==> src/rtl/geriyaz_hakem.sv <==
// Round-robin arbiter for the single register-file writeback port, with a registered
// write interface and a saturating contention counter.
module geriyaz_hakem #(
    parameter int KAYNAK_SAYISI = 4,
    parameter int VERI_BIT      = 32,
    parameter int YAZMAC_BIT    = 5,
    parameter int ETIKET_BIT    = 4,
    parameter int SAYAC_BIT     = 16
) (
    input  logic                                clk_i,
    input  logic                                rstn_i,
    input  logic [KAYNAK_SAYISI-1:0]            istek_gecerli_i,
    input  logic [KAYNAK_SAYISI*VERI_BIT-1:0]   istek_veri_i,
    input  logic [KAYNAK_SAYISI*YAZMAC_BIT-1:0] istek_adres_i,
    input  logic [KAYNAK_SAYISI*ETIKET_BIT-1:0] istek_etiket_i,
    output logic [KAYNAK_SAYISI-1:0]            istek_hazir_o,
    output logic [VERI_BIT-1:0]                 geriyaz_veri_o,
    output logic [YAZMAC_BIT-1:0]               geriyaz_adres_o,
    output logic [ETIKET_BIT-1:0]               geriyaz_etiket_o,
    output logic                                geriyaz_gecerli_o,
    input  logic                                sayac_temizle_i,
    output logic [SAYAC_BIT-1:0]                cakisma_sayac_o
);
    localparam int N  = KAYNAK_SAYISI;
    localparam int PW = $clog2(N);
    localparam int YW = VERI_BIT + YAZMAC_BIT + ETIKET_BIT;

    typedef struct packed {
        logic [VERI_BIT-1:0]   veri;
        logic [YAZMAC_BIT-1:0] adres;
        logic [ETIKET_BIT-1:0] etiket;
    } istek_t;

    istek_t [N-1:0]         istek;
    logic   [N-1:0][YW-1:0] maskeli;
    logic   [N-1:0]         hazir;
    logic   [YW-1:0]        secilen;
    istek_t                 sec_istek;
    logic   [PW-1:0]        son_r;
    logic   [PW-1:0]        kazanan;
    logic   [PW-1:0]        idx_k;
    logic                   aktarim;
    logic   [3:0]           gecerli_sayi;
    logic                   cakisma;

    // Grant is one-hot, so the winning slice is an AND-OR of masked lanes.
    for (genvar g = 0; g < N; g++) begin : g_serit
        assign istek[g]   = '{veri:   istek_veri_i[g*VERI_BIT +: VERI_BIT],
                              adres:  istek_adres_i[g*YAZMAC_BIT +: YAZMAC_BIT],
                              etiket: istek_etiket_i[g*ETIKET_BIT +: ETIKET_BIT]};
        assign maskeli[g] = {YW{hazir[g]}} & istek[g];
    end

    always_comb begin
        secilen = '0;
        for (int i = 0; i < N; i++) secilen = secilen | maskeli[i];
    end
    assign sec_istek = istek_t'(secilen);

    // Search starts just after the last winner; wrap by compare since N may not be 2^k.
    always_comb begin
        int idx;
        idx     = 0;
        idx_k   = '0;
        hazir   = '0;
        kazanan = '0;
        aktarim = 1'b0;
        for (int k = 1; k <= N; k++) begin
            idx = int'(son_r) + k;
            if (idx >= N) idx = idx - N;
            idx_k = PW'(idx);
            if (!aktarim && istek_gecerli_i[idx_k]) begin
                hazir[idx_k] = 1'b1;
                kazanan      = idx_k;
                aktarim      = 1'b1;
            end
        end
    end
    assign istek_hazir_o = hazir;

    always_comb begin
        gecerli_sayi = '0;
        for (int i = 0; i < N; i++)
            if (istek_gecerli_i[i]) gecerli_sayi = gecerli_sayi + 4'd1;
    end
    assign cakisma = (gecerli_sayi >= 4'd2);

    always_ff @(posedge clk_i or negedge rstn_i) begin
        if (!rstn_i) begin
            son_r             <= PW'(N - 1);
            geriyaz_veri_o    <= '0;
            geriyaz_adres_o   <= '0;
            geriyaz_etiket_o  <= '0;
            geriyaz_gecerli_o <= 1'b0;
            cakisma_sayac_o   <= '0;
        end else begin
            // x0 writes are consumed but never strobe the register file.
            geriyaz_gecerli_o <= aktarim && (sec_istek.adres != '0);
            if (aktarim) begin
                son_r            <= kazanan;
                geriyaz_veri_o   <= sec_istek.veri;
                geriyaz_adres_o  <= sec_istek.adres;
                geriyaz_etiket_o <= sec_istek.etiket;
            end
            if (sayac_temizle_i)
                cakisma_sayac_o <= '0;
            else if (cakisma && (cakisma_sayac_o != '1))
                cakisma_sayac_o <= cakisma_sayac_o + SAYAC_BIT'(1);
        end
    end
endmodule

==> config.mk <==
export PLATFORM = ihp-sg13g2
export DESIGN_NAME = geriyaz_hakem
export DESIGN_NICKNAME = d
export VERILOG_FILES = /design/src/rtl/geriyaz_hakem.sv
export SDC_FILE = /design/constraint.sdc
export NUM_CORES = 1
export LEC_CHECK = 0
export BUFFER_PORTS_ARGS = -buffer_cell sg13g2_buf_2
export CAP_MARGIN = 10
export CORE_MARGIN = 24
export CORE_UTILIZATION = 50
export DETAILED_ROUTE_END_ITERATION = 8
export PLACE_DENSITY = 0.88
export SLEW_MARGIN = 10
export SYNTH_ARGS = -nofsm -noshare
export SYNTH_HDL_FRONTEND = slang
export SYNTH_SLANG_ARGS = --single-unit
export TNS_END_PERCENT = 5
==> constraint.sdc <==
create_clock -name clk_i -period 3.65 [get_ports clk_i]
set_clock_uncertainty 0.15 [all_clocks]
set_input_delay 0.365 -clock clk_i [delete_from_list [all_inputs] [get_ports clk_i]]
set_output_delay 0.365 -clock clk_i [all_outputs]
set_load 0.1 [all_outputs]
==> metrics.cfg, run 1 <==
[hold_path]
worstHoldStart=sayac_temizle_i
hold_end=cakisma_sayac_o[7]$_DFFE_PN0P_
hold_class=in2reg
worstHoldPathCells=2

[final_layout]
layout_commonest_cell=buf_2
drive_gt1_share_pct=35.2
areaGrowthSynthToFinish_pct=32.9
nets=890
fill_cells=655
final_area_um2=9320
diodes=0
final_cell_mix=buf_2, dfrbpq_1, a21oi_1, inv_1, buf_1

[floorplan]
placementRows=30
coreArea_um2=13400
die_area_um2=27700
die_y_um=166
initial_core_util_pct=52.4
die_w_um=166
nWellTaps=0
ios=233

[drt]
drc=0
wl_per_cell_um=31.2
routed_wl_um=22500
vias_per_cell=6.19
drt_iter0_markers=416
drtPass1Iterations=5
vias=4464
ant_nets=0

[placement]
portBuffers=232
hpwl_um=19300
gp_congestion=0.617
placed_area_um2=8910

[logic_synthesis]
syn_nets=628
syn_area_per_cell_um2=15.3
syn-cell-area_um2=7010
ys_seq_area_share_pct=41.9
synth_warnings=1
ys_types=29
netlist_instances=457
yosys_register_bits=60

[worst_setup_path]
worstPathRequired_ns=3.13
reg2reg_from=son_r[1]$_DFFE_PN1P_
cp.arrival_ns=1.84
r2r_setup_slack_ns=1.50
ff2ff_path_depth=10
path_class=reg2out
endpoint_kind=output pin
reg2reg_to=geriyaz_veri_o[26]$_DFFE_PN0P_
critPathLaunchType=flop
cp_max_fo=8

[timing]
fin_crit_ns=2.35
hold_viol=0
rsz0062_at_grt=false
slew_viol_final=0
setup_viol=0
fmax_mhz=425
setup-tns-final_ns=0
drv_fanout=1
fin_crit_sh_pct=64.4
hold_ws_ns=0.0331
maxSlewHeadroom_pct=78.8
tightest_slew_ns=0.531

[global_routing]
grt_pass1_wl_um=33300
grt_util_all_layers_pct=10.7
grt_pass1_vias=4477
antenna_found_initial=0
grt-ovfl-total=0
grt_start_max_net_pins=17

[clocking]
root_buffer=buf_4
cts_buffers=17
cts_tree=built
cts-hold-fix-buffers=0
h-tree-depth=4
clockBufferDepth=2
cts_resized=0
postCtsSetupBuffers=0
clock_latency_ns=0.32
clkTransAtPathRegs_ns=0.03
cts_num_sinks=60

[power]
power_density_nw_per_um2=356
power.total_w=0.00332
power.leakage_nw=319
ir_drop_mv=4.62

[status]
violations=max-fanout violations
status=finished with violations

[job]
maxCapViolCount=0

-- Yosys cell counts (all sizes together) --
cell type	number	area (um2)
nor2b	5	45.4
mux2	2	36.3
a221oi	44	639
inv	51	278
and2	43	390
xnor2	2	29.0
or2	4	36.3
nand4	6	65.3
nand2	18	131
nor4	6	76.2
nand3b	4	50.8
and3	6	76.2
o21ai	9	81.6
a22oi	36	391
and4	5	72.6
nand3	11	99.8
dfrbpq	60	2940
buf	42	593
nor2	17	131
a21oi	60	555
nor3	7	63.5
a21o	17	216
nand2b	2	18.1
-- routing by layer --
layer | wire, um | GRT usage, % | vias to the layer above
Metal3 | 9890 | 16.4 | 201
Metal5 | 13 | 0 | -
Metal1 | - | - | 2230
Metal2 | 11400 | 27.2 | 2031
Metal4 | 1190 | 0.383 | 2
-- registers in the layout (all words and copies together) (netlist names) --
name and flops:
son_r 2, geriyaz_etiket_o 4, cakisma_sayac_o 16, geriyaz_adres_o 5
geriyaz_gecerli_o 1, geriyaz_veri_o 32
-- cells by family (layout without fill, tap and decap cells) --
group | count (synthesis) | in the layout | share of synthesized area (%)
buffers and inverters | 93 | 357 | 12.4
DFF | 60 | 60 | 41.9
muxes | 2 | 2 | 0.517
AOI/OAI and AO/OA | 166 | 166 | 26.8
and+or+nand+nor | 134 | 134 | 17.9
xor gates and xnor gates | 2 | 2 | 0.414
-- power breakdown --
group	total, W	internal [W]	switching, W
logic	0.00153	0.000365	0.00117
clock network	0.000528	0.000333	0.000196
registers	0.00126	0.00118	0.0000805
total	0.00332	0.00188	0.00144
-- per-stage QoR --
step	util, %	cells	setup WS, ns
6_report	69.6	721	1.30
5_1_grt	69.6	721	1.15
4_1_cts	69.6	721	1.31
3_5_place_dp	66.5	700	1.40
3_3_place_gp	66.5	700	1.52
2_1_floorplan	-	457	1.91
-- worst max-delay path by stage --
stage | to | from | slack (ns)
final | istek_hazir_o[2] | son_r[1]$_DFFE_PN1P_ | 1.30
after global routing | istek_hazir_o[2] | son_r[1]$_DFFE_PN1P_ | 1.15
after CTS | istek_hazir_o[2] | son_r[1]$_DFFE_PN1P_ | 1.31
after detailed placement | geriyaz_veri_o[26]$_DFFE_PN0P_ | istek_gecerli_i[3] | 1.40
after global placement | geriyaz_veri_o[2]$_DFFE_PN0P_ | istek_gecerli_i[3] | 1.52
after floorplan | cakisma_sayac_o[8]$_DFFE_PN0P_ | cakisma_sayac_o[0]$_DFFE_PN0P_ | 1.91
-- cell type report --
type	instances	area [um2]	share of cell area [%]
Clock buffer	17	392	4.20
Sequential cell	60	2940	31.5
Clock inverter	4	21.8	0.234
Multi-Input combinational cell	304	3200	34.4
Timing Repair Buffer	285	2490	26.7
Inverter	51	278	2.98
-- worst max-delay path, stage by stage, from the launching register on --
cell and delay (ns):
dfrbpq_1 0.25, buf_1 0.17, buf_1 0.17, nand2b_1 0.11
a21o_1 0.17, and3_1 0.23, buf_1 0.15, buf_2 0.25
Note: power is estimated with default switching activity, not from simulation.
==> inputs of run 2 (changes only) <==
--- a/config.mk
+++ b/config.mk
@@ -5,12 +5,13 @@
 export SDC_FILE = /design/constraint.sdc
 export NUM_CORES = 1
 export LEC_CHECK = 0
+export ABC_AREA = 1
 export BUFFER_PORTS_ARGS = -buffer_cell sg13g2_buf_2
 export CAP_MARGIN = 10
 export CORE_MARGIN = 24
-export CORE_UTILIZATION = 50
+export CORE_UTILIZATION = 47
 export DETAILED_ROUTE_END_ITERATION = 8
-export PLACE_DENSITY = 0.88
+export PLACE_DENSITY = 0.85
 export SLEW_MARGIN = 10
 export SYNTH_ARGS = -nofsm -noshare
 export SYNTH_HDL_FRONTEND = slang
==> constraint.sdc (replaced) <==
create_clock -name clk_i -period 2.29 [get_ports clk_i]
set_clock_uncertainty 0.15 [all_clocks]
set_input_delay 0.229 -clock clk_i [delete_from_list [all_inputs] [get_ports clk_i]]
set_output_delay 0.229 -clock clk_i [all_outputs]
set_load 0.1 [all_outputs]
==> run 2 against run 1 <==
  * The flow still finishes with violations (max-fanout violations)
  * Critical path depth rose by 4
  * Via count is 41% higher
  * Count of clock-buffer cells in the layout unchanged
  * Synthesized area decreased by 6.2%
  * Utilization is 20 points higher
  * Cell count rose by 30%
  * Largest power group unchanged
==> metrics.cfg, run 2 <==
[power]
p_sw_w=0.00406  ; was 0.00144 W
clkPwrFrac_pct=11.0  ; was 15.9%
power_frac_comb_pct=61.3  ; was 46.1%
power_density_nw_per_um2=685  ; was 356 nW/um2
ir_drop_mv=16.3  ; was 4.62 mV
sw_frac_of_total_pct=49.6  ; was 43.4%
power.leakage_nw=238  ; was 319 nW
internal_power_w=0.00412  ; was 0.00188 W
power_frac_seq_pct=27.8  ; was 38.0%

[logic_synthesis]
synth_top_area_share_pct=44.7  ; was 41.9%
netlist_instances=491  ; was 457
synth_top_area_cell=dfrbpq_1  ; unchanged
synth_warnings=1  ; unchanged
syn-cell-area_um2=6580  ; was 7010 um2
ys_types=23  ; was 29
synth.top_cells.by_count=nand2_1, dfrbpq_1, a22oi_1  ; was dfrbpq_1, a21oi_1, inv_1
ys_top_cells_by_area=dfrbpq_1, nand2_1, a22oi_1  ; was dfrbpq_1, a221oi_1, a21oi_1
ys_seq_area_share_pct=44.7  ; was 41.9%
syn_area_per_cell_um2=13.4  ; was 15.3 um2
synth.most_common_cell=nand2_1  ; was dfrbpq_1
syn_nets=662  ; was 628
synthFlopType=dfrbpq_1  ; unchanged
yosys_register_bits=60  ; unchanged

[placement]
place_inst=742  ; was 700
hpwl_um=19700  ; was 19300 um
placed_area_um2=8830  ; was 8910 um2
post-place-ws_ns=0.0681  ; was 1.40 ns
portBuffers=232  ; unchanged
gp_congestion=0.633  ; was 0.617

[worst_setup_path]
cp.arrival_ns=2.35  ; was 1.84 ns
crit_end=cakisma_sayac_o[10]$_DFFE_PN0P_  ; was istek_hazir_o[2]
critPathLaunch=cakisma_sayac_o[0]$_DFFE_PN0P_  ; was son_r[1]$_DFFE_PN1P_
worstPathRequired_ns=2.35  ; was 3.13 ns
reg2reg_to=cakisma_sayac_o[10]$_DFFE_PN0P_  ; was geriyaz_veri_o[26]$_DFFE_PN0P_
critPathLaunchType=flop  ; unchanged
ff2ff_path_depth=11  ; was 10
r2r_setup_slack_ns=0.009  ; was 1.50 ns
reg2reg_from=cakisma_sayac_o[0]$_DFFE_PN0P_  ; was son_r[1]$_DFFE_PN1P_
path_class=reg2reg  ; was reg2out
cp_max_fo=7  ; was 8
endpoint_kind=flop  ; was output pin

[global_routing]
grt_pass1_wl_um=50300  ; was 33300 um
grt_pass1_vias=5819  ; was 4477
antenna_found_initial=1  ; was 0
grt_util_all_layers_pct=17.0  ; was 10.7%
grt_start_max_net_pins=17  ; unchanged
grt-ovfl-total=0  ; unchanged

[job]
maxCapViolCount=0  ; unchanged

[drt]
vias=6294  ; was 4464
metal3_length_um=12300  ; was 9890 um
drt-metal2-wl_um=16100  ; was 11400 um
drt_iter0_markers=841  ; was 416
drc=0  ; unchanged
metal4_length_um=8480  ; was 1190 um
vias_per_cell=6.74  ; was 6.19
ant_nets=0  ; unchanged
wl_per_cell_um=39.5  ; was 31.2 um
routed_wl_um=36900  ; was 22500 um
drtPass1Iterations=5  ; unchanged

[final_layout]
top_regs=geriyaz_veri_o: 32 flops, cakisma_sayac_o: 16 flops, geriyaz_adres_o: 5 flops  ; unchanged
layout_commonest_cell=buf_2  ; unchanged
nets=1102  ; was 890
stdcell_count=934  ; was 721
final_area_um2=11900  ; was 9320 um2
final_cell_mix=buf_2, nand2_1, dlygate4sd3_1, dfrbpq_1, buf_1  ; was buf_2, dfrbpq_1, a21oi_1, inv_1, buf_1
largest_reg_flops=32  ; unchanged
areaGrowthSynthToFinish_pct=81.4  ; was 32.9%
drive_gt1_share_pct=31.5  ; was 35.2%
regMostFlops=geriyaz_veri_o  ; unchanged

[status]
status=finished with violations  ; unchanged
violations=max-fanout violations  ; unchanged

[floorplan]
die_w_um=166  ; about the same
ios=233  ; unchanged
placementRows=30  ; unchanged
coreArea_um2=13400  ; unchanged
die_area_um2=27700  ; about the same
die_y_um=166  ; about the same
initial_core_util_pct=49.2  ; was 52.4%
nWellTaps=0  ; unchanged

[timing]
fmax_mhz=438
tightest_slew_ns=0.283  ; was 0.531 ns
fin_crit_sh_pct=99.6
maxSlewHeadroom_pct=88.7  ; was 78.8%
setup-tns-final_ns=0  ; unchanged
hold_viol=0  ; unchanged
hold_ws_ns=0.0229  ; was 0.0331 ns
rsz0062_at_grt=true  ; was false
fin_crit_ns=2.28
drv_fanout=1  ; unchanged
setup_viol=0  ; unchanged
fin_ws_ns=0.00871  ; was 1.30 ns
slew_viol_final=0  ; unchanged

[hold_path]
hold_class=in2reg  ; unchanged

[clocking]
clkTransAtPathRegs_ns=0.03  ; about the same
clockBufferDepth=2  ; unchanged
cts_num_sinks=60  ; unchanged
cts_buffers=17  ; unchanged
root_buffer=buf_4  ; unchanged
cts_tree=built  ; unchanged
h-tree-depth=4  ; unchanged
clock_latency_ns=0.33  ; was 0.32 ns

-- run 2: cell count changes after synthesis, sizes merged, moves of 11 or more --
cell / change
and2: -41
a21oi: -56
nor2: +15
a221oi: -44
inv: -22
nand3: +11
nand4: +33
nand2: +176
nor3: +13
a21o: -17
-- run 2: kinds of logic after synthesis --
group	after synthesis	share of synthesized area (%)
AOI/OAI and AO/OA	52	8.27
and+or+nand+nor	316	40.0
DFF	60	44.7
xor gates and xnor gates	2	0.441
buffers and inverters	61	6.59
-- run 2: power groups by stage --
stage	sequential [W]	clock [W]	combinational (W)
global placement	0.00222	0	0.00394
detailed placement	0.00222	0	0.00405
floorplan	0.00348	0	0.00168
CTS	0.00221	0.000842	0.00445
finish	0.00227	0.000897	0.00501
global route	0.00229	0.000933	0.00521
-- run 2: cell type report --
cell class              instances  area (um2)
repair buffers                453        5200
multi-input cells             370        3220
flip-flops and latches         60        2940
fillers                       364        1450
clock buffers                  17         392
inverters                      29         158
clock inverters                 4        21.8
diodes                          1        5.44
-- run 2: worst max-delay path, stage by stage (launching register included) --
cell and delay [ns]:
dfrbpq_1 0.23, nand2_2 0.11, nor3_2 0.19, nand4_1 0.27
nor3_2 0.19, nand4_1 0.26, nor3_2 0.15, nand3_1 0.14
nand2_2 0.07, buf_1 0.17, nand3_1 0.18, nand2_2 0.06
-- run 2: worst min path at each step --
stage,slack [ns],cells past startpoint,endpoint,startpoint
after detailed placement,0.14,2,geriyaz_adres_o[2]$_DFFE_PN0P_,geriyaz_adres_o[2]$_DFFE_PN0P_
final,0.02,4,geriyaz_adres_o[1]$_DFFE_PN0P_,istek_adres_i[6]
after floorplan,0.18,0,cakisma_sayac_o[0]$_DFFE_PN0P_,rstn_i
after global placement,0.13,2,geriyaz_adres_o[1]$_DFFE_PN0P_,geriyaz_adres_o[1]$_DFFE_PN0P_
after CTS,0.006,5,geriyaz_adres_o[1]$_DFFE_PN0P_,istek_adres_i[1]
after global routing,0.002,4,geriyaz_adres_o[1]$_DFFE_PN0P_,istek_adres_i[6]
-- run 2: stage by stage --
stage	power, W	utilization, %
final	0.00818	89.2
after global routing	0.00843	89.2
after CTS	0.00751	87.9
after detailed placement	0.00627	65.9
after global placement	0.00615	65.9
after floorplan	0.00515	-
-- run 2: per-layer routing --
layer / share of wire, % / vias to the layer above / global-route usage [%]
Metal2: 44 / 2907 / 43.2
Metal5: 0.30 / - / 0
Metal3: 33 / 781 / 19.5
Metal1: - / 2583 / -
Metal4: 23 / 23 / 9.29
-- run 2: what timing repair did --
action | 4_1_cts | 5_1_grt
pin swaps | 0 | 8
gates resized for setup | 5 | 15
setup endpoints to repair | 3 | 33
hold endpoints to repair | 43 | 0
setup buffers | 1 | 16
hold buffers | 153 | 0
